$ cat config.mk
export PLATFORM = ihp-sg13g2
export DESIGN_NAME = mem_access_sequencer
export DESIGN_NICKNAME = d
export VERILOG_FILES = /design/src/rtl/mem_access_sequencer.sv
export SDC_FILE = /design/constraint.sdc
export NUM_CORES = 1
export LEC_CHECK = 0
export BUFFER_PORTS_ARGS = -buffer_cell sg13g2_buf_2
export CORE_UTILIZATION = 57
export DETAILED_ROUTE_END_ITERATION = 10
export PLACE_DENSITY_LB_ADDON = 0.25
export SLEW_MARGIN = 20
export SYNTH_ARGS = -nofsm -noshare
export SYNTH_HDL_FRONTEND = slang
export SYNTH_SLANG_ARGS = --single-unit
export TNS_END_PERCENT = 50
$ cat constraint.sdc
create_clock -name clk -period 2 [get_ports clk]
set_clock_uncertainty 0.05 [all_clocks]
set_input_delay 0.4 -clock clk [delete_from_list [all_inputs] [get_ports clk]]
set_output_delay 0.4 -clock clk [all_outputs]
set_load 0.01 [all_outputs]
$ cat src/rtl/mem_access_sequencer.sv
// MEM-stage sequencer for LC-3b loads/stores: one- or two-phase transactions on the
// data-memory handshake port, with byte-lane steering and a per-phase response timeout.
module mem_access_sequencer #(
    parameter int DATA_WIDTH = 16,
    parameter int ADDR_WIDTH = 16,
    parameter int WAIT_LIMIT = 64
) (
    input  logic                    clk,
    input  logic                    reset_n,
    input  logic                    start,
    input  logic [3:0]              opcode,
    input  logic [ADDR_WIDTH-1:0]   addr,
    input  logic [DATA_WIDTH-1:0]   wdata,
    output logic [ADDR_WIDTH-1:0]   dmem_addr,
    output logic                    dmem_read,
    output logic                    dmem_write,
    output logic [DATA_WIDTH/8-1:0] dmem_byte_enable,
    output logic [DATA_WIDTH-1:0]   dmem_wdata,
    input  logic [DATA_WIDTH-1:0]   dmem_rdata,
    input  logic                    dmem_resp,
    output logic [DATA_WIDTH-1:0]   rdata_out,
    output logic                    done,
    output logic                    stall,
    output logic                    err
);
    localparam int NB = DATA_WIDTH / 8;
    localparam int LB = $clog2(NB);
    localparam int CW = (WAIT_LIMIT > 0) ? $clog2(WAIT_LIMIT + 1) : 1;

    localparam logic [3:0] OP_LDB = 4'd2;
    localparam logic [3:0] OP_STB = 4'd3;
    localparam logic [3:0] OP_LDR = 4'd6;
    localparam logic [3:0] OP_STR = 4'd7;
    localparam logic [3:0] OP_LDI = 4'd10;
    localparam logic [3:0] OP_STI = 4'd11;

    typedef enum logic [1:0] {IDLE, PH1, PH2, DONE} state_t;

    typedef struct packed {
        logic [3:0]            op;
        logic [ADDR_WIDTH-1:0] addr;
        logic [DATA_WIDTH-1:0] wdata;
    } req_t;

    state_t                state, state_nxt;
    req_t                  req;
    logic [DATA_WIDTH-1:0] ptr;
    logic [CW-1:0]         wait_cnt;
    logic                  err_q;

    logic                  in_phase, timeout, is_byte, is_ind;
    logic [LB-1:0]         lane;
    logic [ADDR_WIDTH-1:0] ptr_addr, req_word, ptr_word;

    function automatic logic is_mem(input logic [3:0] op);
        return op inside {OP_LDB, OP_STB, OP_LDR, OP_STR, OP_LDI, OP_STI};
    endfunction

    assign lane     = req.addr[LB-1:0];
    assign is_byte  = req.op inside {OP_LDB, OP_STB};
    assign is_ind   = req.op inside {OP_LDI, OP_STI};
    assign ptr_addr = ADDR_WIDTH'(ptr);
    assign req_word = {req.addr[ADDR_WIDTH-1:LB], {LB{1'b0}}};
    assign ptr_word = {ptr_addr[ADDR_WIDTH-1:LB], {LB{1'b0}}};
    assign in_phase = (state == PH1) || (state == PH2);
    // A response in the final allowed cycle wins over the timeout.
    assign timeout  = (WAIT_LIMIT != 0) && in_phase && !dmem_resp &&
                      (wait_cnt == CW'(WAIT_LIMIT - 1));

    always_ff @(posedge clk or negedge reset_n) begin
        if (!reset_n) state <= IDLE;
        else          state <= state_nxt;
    end

    always_comb begin
        state_nxt = state;
        case (state)
            IDLE: if (start) state_nxt = is_mem(opcode) ? PH1 : DONE;
            PH1:  if (dmem_resp) state_nxt = is_ind ? PH2 : DONE;
                  else if (timeout) state_nxt = DONE;
            PH2:  if (dmem_resp || timeout) state_nxt = DONE;
            DONE: state_nxt = IDLE;
            default: state_nxt = IDLE;
        endcase
    end

    always_ff @(posedge clk or negedge reset_n) begin
        if (!reset_n) begin
            req       <= '0;
            ptr       <= '0;
            rdata_out <= '0;
            wait_cnt  <= '0;
            err_q     <= 1'b0;
        end else begin
            if (state == IDLE && start && is_mem(opcode))
                req <= {opcode, addr, wdata};
            // Cleared on every phase exit, so each phase starts counting from zero.
            if (in_phase && !dmem_resp && !timeout) wait_cnt <= wait_cnt + CW'(1);
            else                                    wait_cnt <= '0;
            if (in_phase)           err_q <= timeout;
            else if (state == IDLE) err_q <= 1'b0;
            if (state == PH1 && dmem_resp) begin
                case (req.op)
                    OP_LDI, OP_STI: ptr       <= dmem_rdata;
                    OP_LDR:         rdata_out <= dmem_rdata;
                    OP_LDB:         rdata_out <= DATA_WIDTH'(dmem_rdata[{lane, 3'b000} +: 8]);
                    default: ;
                endcase
            end
            if (state == PH2 && dmem_resp && req.op == OP_LDI)
                rdata_out <= dmem_rdata;
        end
    end

    always_comb begin
        dmem_addr        = '0;
        dmem_read        = 1'b0;
        dmem_write       = 1'b0;
        dmem_byte_enable = '0;
        dmem_wdata       = '0;
        done             = 1'b0;
        stall            = 1'b0;
        err              = 1'b0;
        case (state)
            IDLE: stall = reset_n && start && is_mem(opcode);
            PH1: begin
                stall      = 1'b1;
                dmem_addr  = is_byte ? req.addr : req_word;
                dmem_read  = req.op inside {OP_LDR, OP_LDB, OP_LDI, OP_STI};
                dmem_write = req.op inside {OP_STR, OP_STB};
                if (req.op == OP_STR) begin
                    dmem_byte_enable = '1;
                    dmem_wdata       = req.wdata;
                end else if (req.op == OP_STB) begin
                    dmem_byte_enable = NB'(1) << lane;
                    dmem_wdata       = {NB{req.wdata[7:0]}};
                end
            end
            PH2: begin
                stall      = 1'b1;
                dmem_addr  = ptr_word;
                dmem_read  = (req.op == OP_LDI);
                dmem_write = (req.op == OP_STI);
                if (req.op == OP_STI) begin
                    dmem_byte_enable = '1;
                    dmem_wdata       = req.wdata;
                end
            end
            DONE: begin
                done = 1'b1;
                err  = err_q;
            end
            default: ;
        endcase
    end
endmodule

==> flow_summary.yaml, run 1 <==
critical_path:
  r2r_setup_slack_ps: 510
  cp-end-kind: "output pin"
  crit_path_max_fanout: 8
  critical_path.startpoint_type: "register"
  cp.required_ps: 1550
  cp.arrival_ps: 1420
  worst-setup-path-type: "reg2out"
global_routing:
  grt_max_degree: 17
  track_usage: 0.0934
  grt-ovfl-total: 0
  grt_pass1_vias: 2917
  grt_pass1_wl_um: 20400
  antenna_found_initial: 0
floorplanning:
  die_x_um: 142
  n_tap_cell: 0
  core-area_um2: 11300
  rows: 28
  die_y_um: 142
  initial_core_util: 0.581
  die_area_um2: 20200
  pin_count: 111
placed_design:
  dp_hpwl_um: 10400
  routabilityCongestion: 0.523
  dp_cells: 435
  numPortBuffers: 110
  dp_slack_ps: 316
logic_synthesis:
  syn_avg_cell_area_um2: 21.3
  yosysSeqAreaShare: 0.575
  synth_nets: 364
  syn_inst: 308
  ys_types: 29
  yosys_warnings: 1
  ys_ff_latch: 77
  syn-cell-area_um2: 6560
status:
  outcome: "finished, violations left"
  violations: "max-fanout violations"
hold_path:
  hold_path_class: "in2reg"
clock_tree:
  cts_max_path_buffers: 2
  htree_levels: 4
  cts_inserted_buffers: 17
  insertion_delay_ps: 330
  cts_root_buf: "buf_4"
  cts_tree: "done"
  path_clk_slew_ps: 30
  cts.sinks: 77
timing:
  final_max_slew_viol_count: 0
  min_period_ps: 1870
  fin_ws_ps: 133
  finalHoldViolations: 0
  fin_tns_setup_ps: 0
  fin_crit_sh: 0.934
  slew_headroom: 0.888
  hold_ws_ps: 210
  setup_viol: 0
  rsz0062_at_grt: "no"
  worstMarginPinSlew_ps: 282
  clock.fmax_mhz: 535
  fanout_violations: 1
power:
  ir_drop_v: 0.00589
  power.density_nw_per_um2: 735
  power_w: 0.00593
  power.leakage_nw: 259
drt:
  dr_total_vias: 2689
  wl_um: 13400
  wl_metal2_um: 7320
  drt_pass1_iterations: 4
  wire_per_inst_um: 29.4
  wl_metal4_um: 244
  first_iter_violations: 145
  viasPerCell: 5.88
  drtAntennaViolNets: 0
  drc: 0
  metal3_length_um: 5850
finish:
  area_growth_pct: 23.1
  layout_commonest_cell: "buf_2"
  insertedDiodeCount: 0
  drive_above_1_share: 0.300
  fin_nets: 512
  final_cell_count_no_fill: 457
  num-fill-cells: 509
  mostFrequentLayoutCells: "buf_2 (113), dfrbpq_1 (77), mux2_1 (74), inv_1 (31), buf_1 (30)"
job:
  maxCapViolations: 0
cell usage after synthesis (all sizes together):
cell | number | area share
or2 | 2 | 0.0028
xnor2 | 2 | 0.0044
nor4 | 2 | 0.0066
nand3b | 1 | 0.0019
and3 | 1 | 0.0019
mux2 | 74 | 0.20
nor2 | 13 | 0.014
nor3 | 1 | 0.0014
and4 | 3 | 0.0066
or4 | 1 | 0.0022
a21o | 2 | 0.0039
buf | 15 | 0.025
a21oi | 3 | 0.0042
nand3 | 6 | 0.0083
a22oi | 17 | 0.028
xor2 | 3 | 0.0066
nor2b | 5 | 0.0086
inv | 28 | 0.023
o21ai | 12 | 0.017
a221oi | 1 | 0.0022
nand2 | 15 | 0.017
nand2b | 4 | 0.0055
and2 | 19 | 0.026
nand4 | 1 | 0.0017
dfrbpq | 77 | 0.58
through the flow:
step | area (um^2) | utilization
2_1_floorplan | 6560 | -
3_3_place_gp | 7620 | 0.676
3_5_place_dp | 7620 | 0.676
4_1_cts | 8030 | 0.712
5_1_grt | 8070 | 0.715
6_report | 8070 | 0.715
kinds of logic (layout without fill, tap and decap cells):
| logic type | count (synthesis) | in the layout | synth area share |
|---|---|---|---|
| AOI/OAI and AO/OA | 35 | 35 | 0.0550 |
| xor gates and xnor gates | 5 | 5 | 0.0111 |
| buffers and inverters | 43 | 192 | 0.0487 |
| DFF | 77 | 77 | 0.575 |
| muxes | 74 | 74 | 0.205 |
| and+or+nand+nor | 74 | 74 | 0.105 |
sequential cells by signal, indices dropped and copies added (netlist names):
signal     cells
rdata_out     16
state          2
req           35
wait_cnt       7
lane           1
ptr           15
err_q          1
final cells by class:
type	count	area (um^2)	area share
timing repair buffer	144	1270	0.157
sequential	77	3770	0.468
clock buffer	17	392	0.0486
inverter	28	152	0.0189
clock inverter	3	16.3	0.00202
multi-input combinational	188	2470	0.306
worst paths after layout:
path	from	endpoint	depth (start not counted)
hold reg to reg	wait_cnt[6]$_DFF_PN0_	wait_cnt[6]$_DFF_PN0_	1
hold / removal	opcode[0]	req[32]$_DFFE_PN0P_	2
setup reg to reg	state[1]$_DFFE_PN0P_	rdata_out[12]$_DFFE_PN0P_	6
max in group asynchronous	reset_n	req[27]$_DFFE_PN0P_	4
min in group asynchronous	reset_n	lane$_DFFE_PN0P_	2
setup / recovery	state[1]$_DFFE_PN0P_	dmem_addr[8]	7
where the power goes:
group          switching, W  internal (W)
Clock              0.000390      0.000606
Combinational      0.000742      0.000885
Sequential         0.000293       0.00302
Total               0.00143       0.00451
critical path: stages, from the launching register on:
cell and delay [ps]:
dfrbpq_1 220, buf_2 130, nor2b_2 150, buf_1 130, buf_1 200, a22oi_1 130, inv_1 50, buf_2 80
per-layer routing:
layer | global-route usage | vias up | share of wire
Metal1 | - | 1424 | -
Metal2 | 0.241 | 1223 | 0.55
Metal3 | 0.144 | 42 | 0.44
Metal4 | 0 | 0 | 0.018
Metal5 | 0 | - | 0
what timing repair did:
action                     CTS  global route
pin swaps                    0             1
setup buffers                0             2
gates resized for setup      1             2
hold buffers                 0             0
setup endpoints to repair    7            17
Power figures use the tool's default switching activity.
==> inputs of run 2 (changes only) <==
--- a/config.mk
+++ b/config.mk
@@ -6,6 +6,7 @@
 export NUM_CORES = 1
 export LEC_CHECK = 0
 export BUFFER_PORTS_ARGS = -buffer_cell sg13g2_buf_2
+export CORE_MARGIN = 22
 export CORE_UTILIZATION = 57
 export DETAILED_ROUTE_END_ITERATION = 10
 export PLACE_DENSITY_LB_ADDON = 0.25
==> run 2 against run 1 <==
The flow still finishes with violations (max-fanout violations). First-iteration DRC count shrank 15%. Clock-buffer cell count is the same. Register-to-register slack lost 30 ps. Sequential power is essentially flat. Critical path type unchanged. Combinational power is essentially flat. Worst hold slack lost 7.0 ps. Final area shrank 0.52%. Non-clock buffer count shrank 3. Maximum frequency shrank 1.3%.
==> flow_summary.yaml, run 2 (same netlist as run 1, synthesis figures left out) <==
global_routing:
  track_usage: 0.0815
  grt_pass1_vias: 2908
  grt_pass1_wl_um: 20400
  grt-ovfl-total: 0
  grt_max_degree: 17
  antenna_found_initial: 0
job:
  maxCapViolations: 0
timing:
  setup_viol: 0
  fanout_violations: 1
  slew_headroom: 0.774
  finalHoldViolations: 0
  worstMarginPinSlew_ps: 566
  min_period_ps: 1890
  final_max_slew_viol_count: 0
  hold_ws_ps: 203
  clock.fmax_mhz: 529
  fin_tns_setup_ps: 0
  rsz0062_at_grt: "no"
  fin_crit_sh: 0.946
floorplanning:
  initial_core_util: 0.579
  rows: 28
  n_tap_cell: 0
  die_y_um: 151
  die_x_um: 151
  pin_count: 111
  core-area_um2: 11300
  die_area_um2: 22900
critical_path:
  cp.required_ps: 1550
  cpPeakStageDelay_ps: 240
  crit_family: "simple AND/OR/NAND/NOR gates"
  cpMostUsedCell: "buf_2"
  crit_path_max_fanout: 8
  r2r-end: "ptr[14]$_DFFE_PN0P_"
  r2r_setup_slack_ps: 480
  cp.arrival_ps: 1440
  path_cells: "nor2b_2 > a22oi_1 > nor2_1 > buf_2 > and2_1 > buf_2"
  regToRegStartpoint: "req[35]$_DFFE_PN0P_"
  cp-end-kind: "output pin"
  r2r_cells: 5
  critical_path.startpoint_type: "register"
  worst-setup-path-type: "reg2out"
  cpMaxStageDelayCell: "dfrbpq_1"
  crit_buf_inv: 2
finish:
  fin_util: 0.708
  reg_top3: "req (35), rdata_out (16), ptr (15)"
  largest-register: "req"
  drive_above_1_share: 0.297
  fin_nets: 509
  multi_input_area_um2: 2460
  ff_latch_area_um2: 3770
  area_growth_pct: 22.4
  num-fill-cells: 514
  mostFrequentLayoutCells: "buf_2 (113), dfrbpq_1 (77), mux2_1 (74), inv_1 (31), buf_1 (28)"
  largest_reg_flops: 35
  insertedDiodeCount: 0
  layout_commonest_cell: "buf_2"
clock_tree:
  cts_hold_buf: 0
  htree_levels: 4
  cts_root_buf: "buf_4"
  cts_tree: "done"
  cts.sinks: 77
  insertion_delay_ps: 330
  cts_inserted_buffers: 17
  path_clk_slew_ps: 30
  cts_max_path_buffers: 2
power:
  power.leakage_nw: 263
  ir_drop_v: 0.00530
  power.density_nw_per_um2: 739
  power_w: 0.00593
hold_path:
  hold_path_class: "in2reg"
  hold_end: "req[13]$_DFFE_PN0P_"
  hold_path_depth: 2
  hp-start: "wdata[13]"
drt:
  drtAntennaViolNets: 0
  wire_per_inst_um: 30.4
  drt_pass1_iterations: 4
  drc: 0
  dr_total_vias: 2672
  first_iter_violations: 123
  wl_um: 13800
  viasPerCell: 5.89
placed_design:
  numPortBuffers: 110
  routabilityCongestion: 0.553
  dp_hpwl_um: 11000
status:
  outcome: "finished, violations left"
  violations: "max-fanout violations"
[run 2: changes by cell type in the layout (fill, tap and decap cells not counted)]
cell,previous run,this run
buf_1,30,28
buf_8,17,16
nor2_1,12,13
nor2_2,1,0
[run 2: metal layers]
layer	wire [um]	vias to the layer above	GRT usage
Metal5	0	-	0
Metal4	282	0	0.000596
Metal3	6050	46	0.126
Metal2	7480	1214	0.209
Metal1	-	1412	-
[run 2: report_power, final]
group          internal [W]  switching (W)  total (W)
Combinational      0.000883       0.000753    0.00164
Sequential          0.00302       0.000292    0.00331
Clock              0.000607       0.000383   0.000990
Total               0.00450        0.00143    0.00593
[run 2: layout make-up]
type                    instances  share of cell area
clock buffers                  17              0.0488
multi-input cells             188               0.307
flip-flops and latches         77               0.470
repair buffers                141               0.153
inverters                      28              0.0190
clock inverters                 3             0.00203
[run 2: how the worst max path moves through the flow]
stage	from	endpoint	slack, ps	cells after the start
after global routing	state[0]$_DFFE_PN0P_	dmem_wdata[11]	4	5
after CTS	state[0]$_DFFE_PN0P_	dmem_wdata[7]	80	6
after floorplan	state[1]$_DFFE_PN0P_	dmem_wdata[0]	640	7
final	state[1]$_DFFE_PN0P_	dmem_wdata[7]	110	6
after detailed placement	state[0]$_DFFE_PN0P_	dmem_wdata[7]	430	6
after global placement	state[0]$_DFFE_PN0P_	dmem_wdata[7]	480	6
[run 2: through the flow]
step / cells / area [um^2] / setup WS [ps]
floorplan: 308 / 6560 / 641
global placement: 431 / 7590 / 484
detailed placement: 431 / 7590 / 426
CTS: 451 / 8000 / 79.0
global route: 454 / 8030 / 3.93
finish: 454 / 8030 / 108
[run 2: timing repair]
action                     4_1_cts  5_1_grt
setup endpoints to repair        0        7
gates resized for setup          0        1
setup buffers                    0        3
hold endpoints to repair         0        0
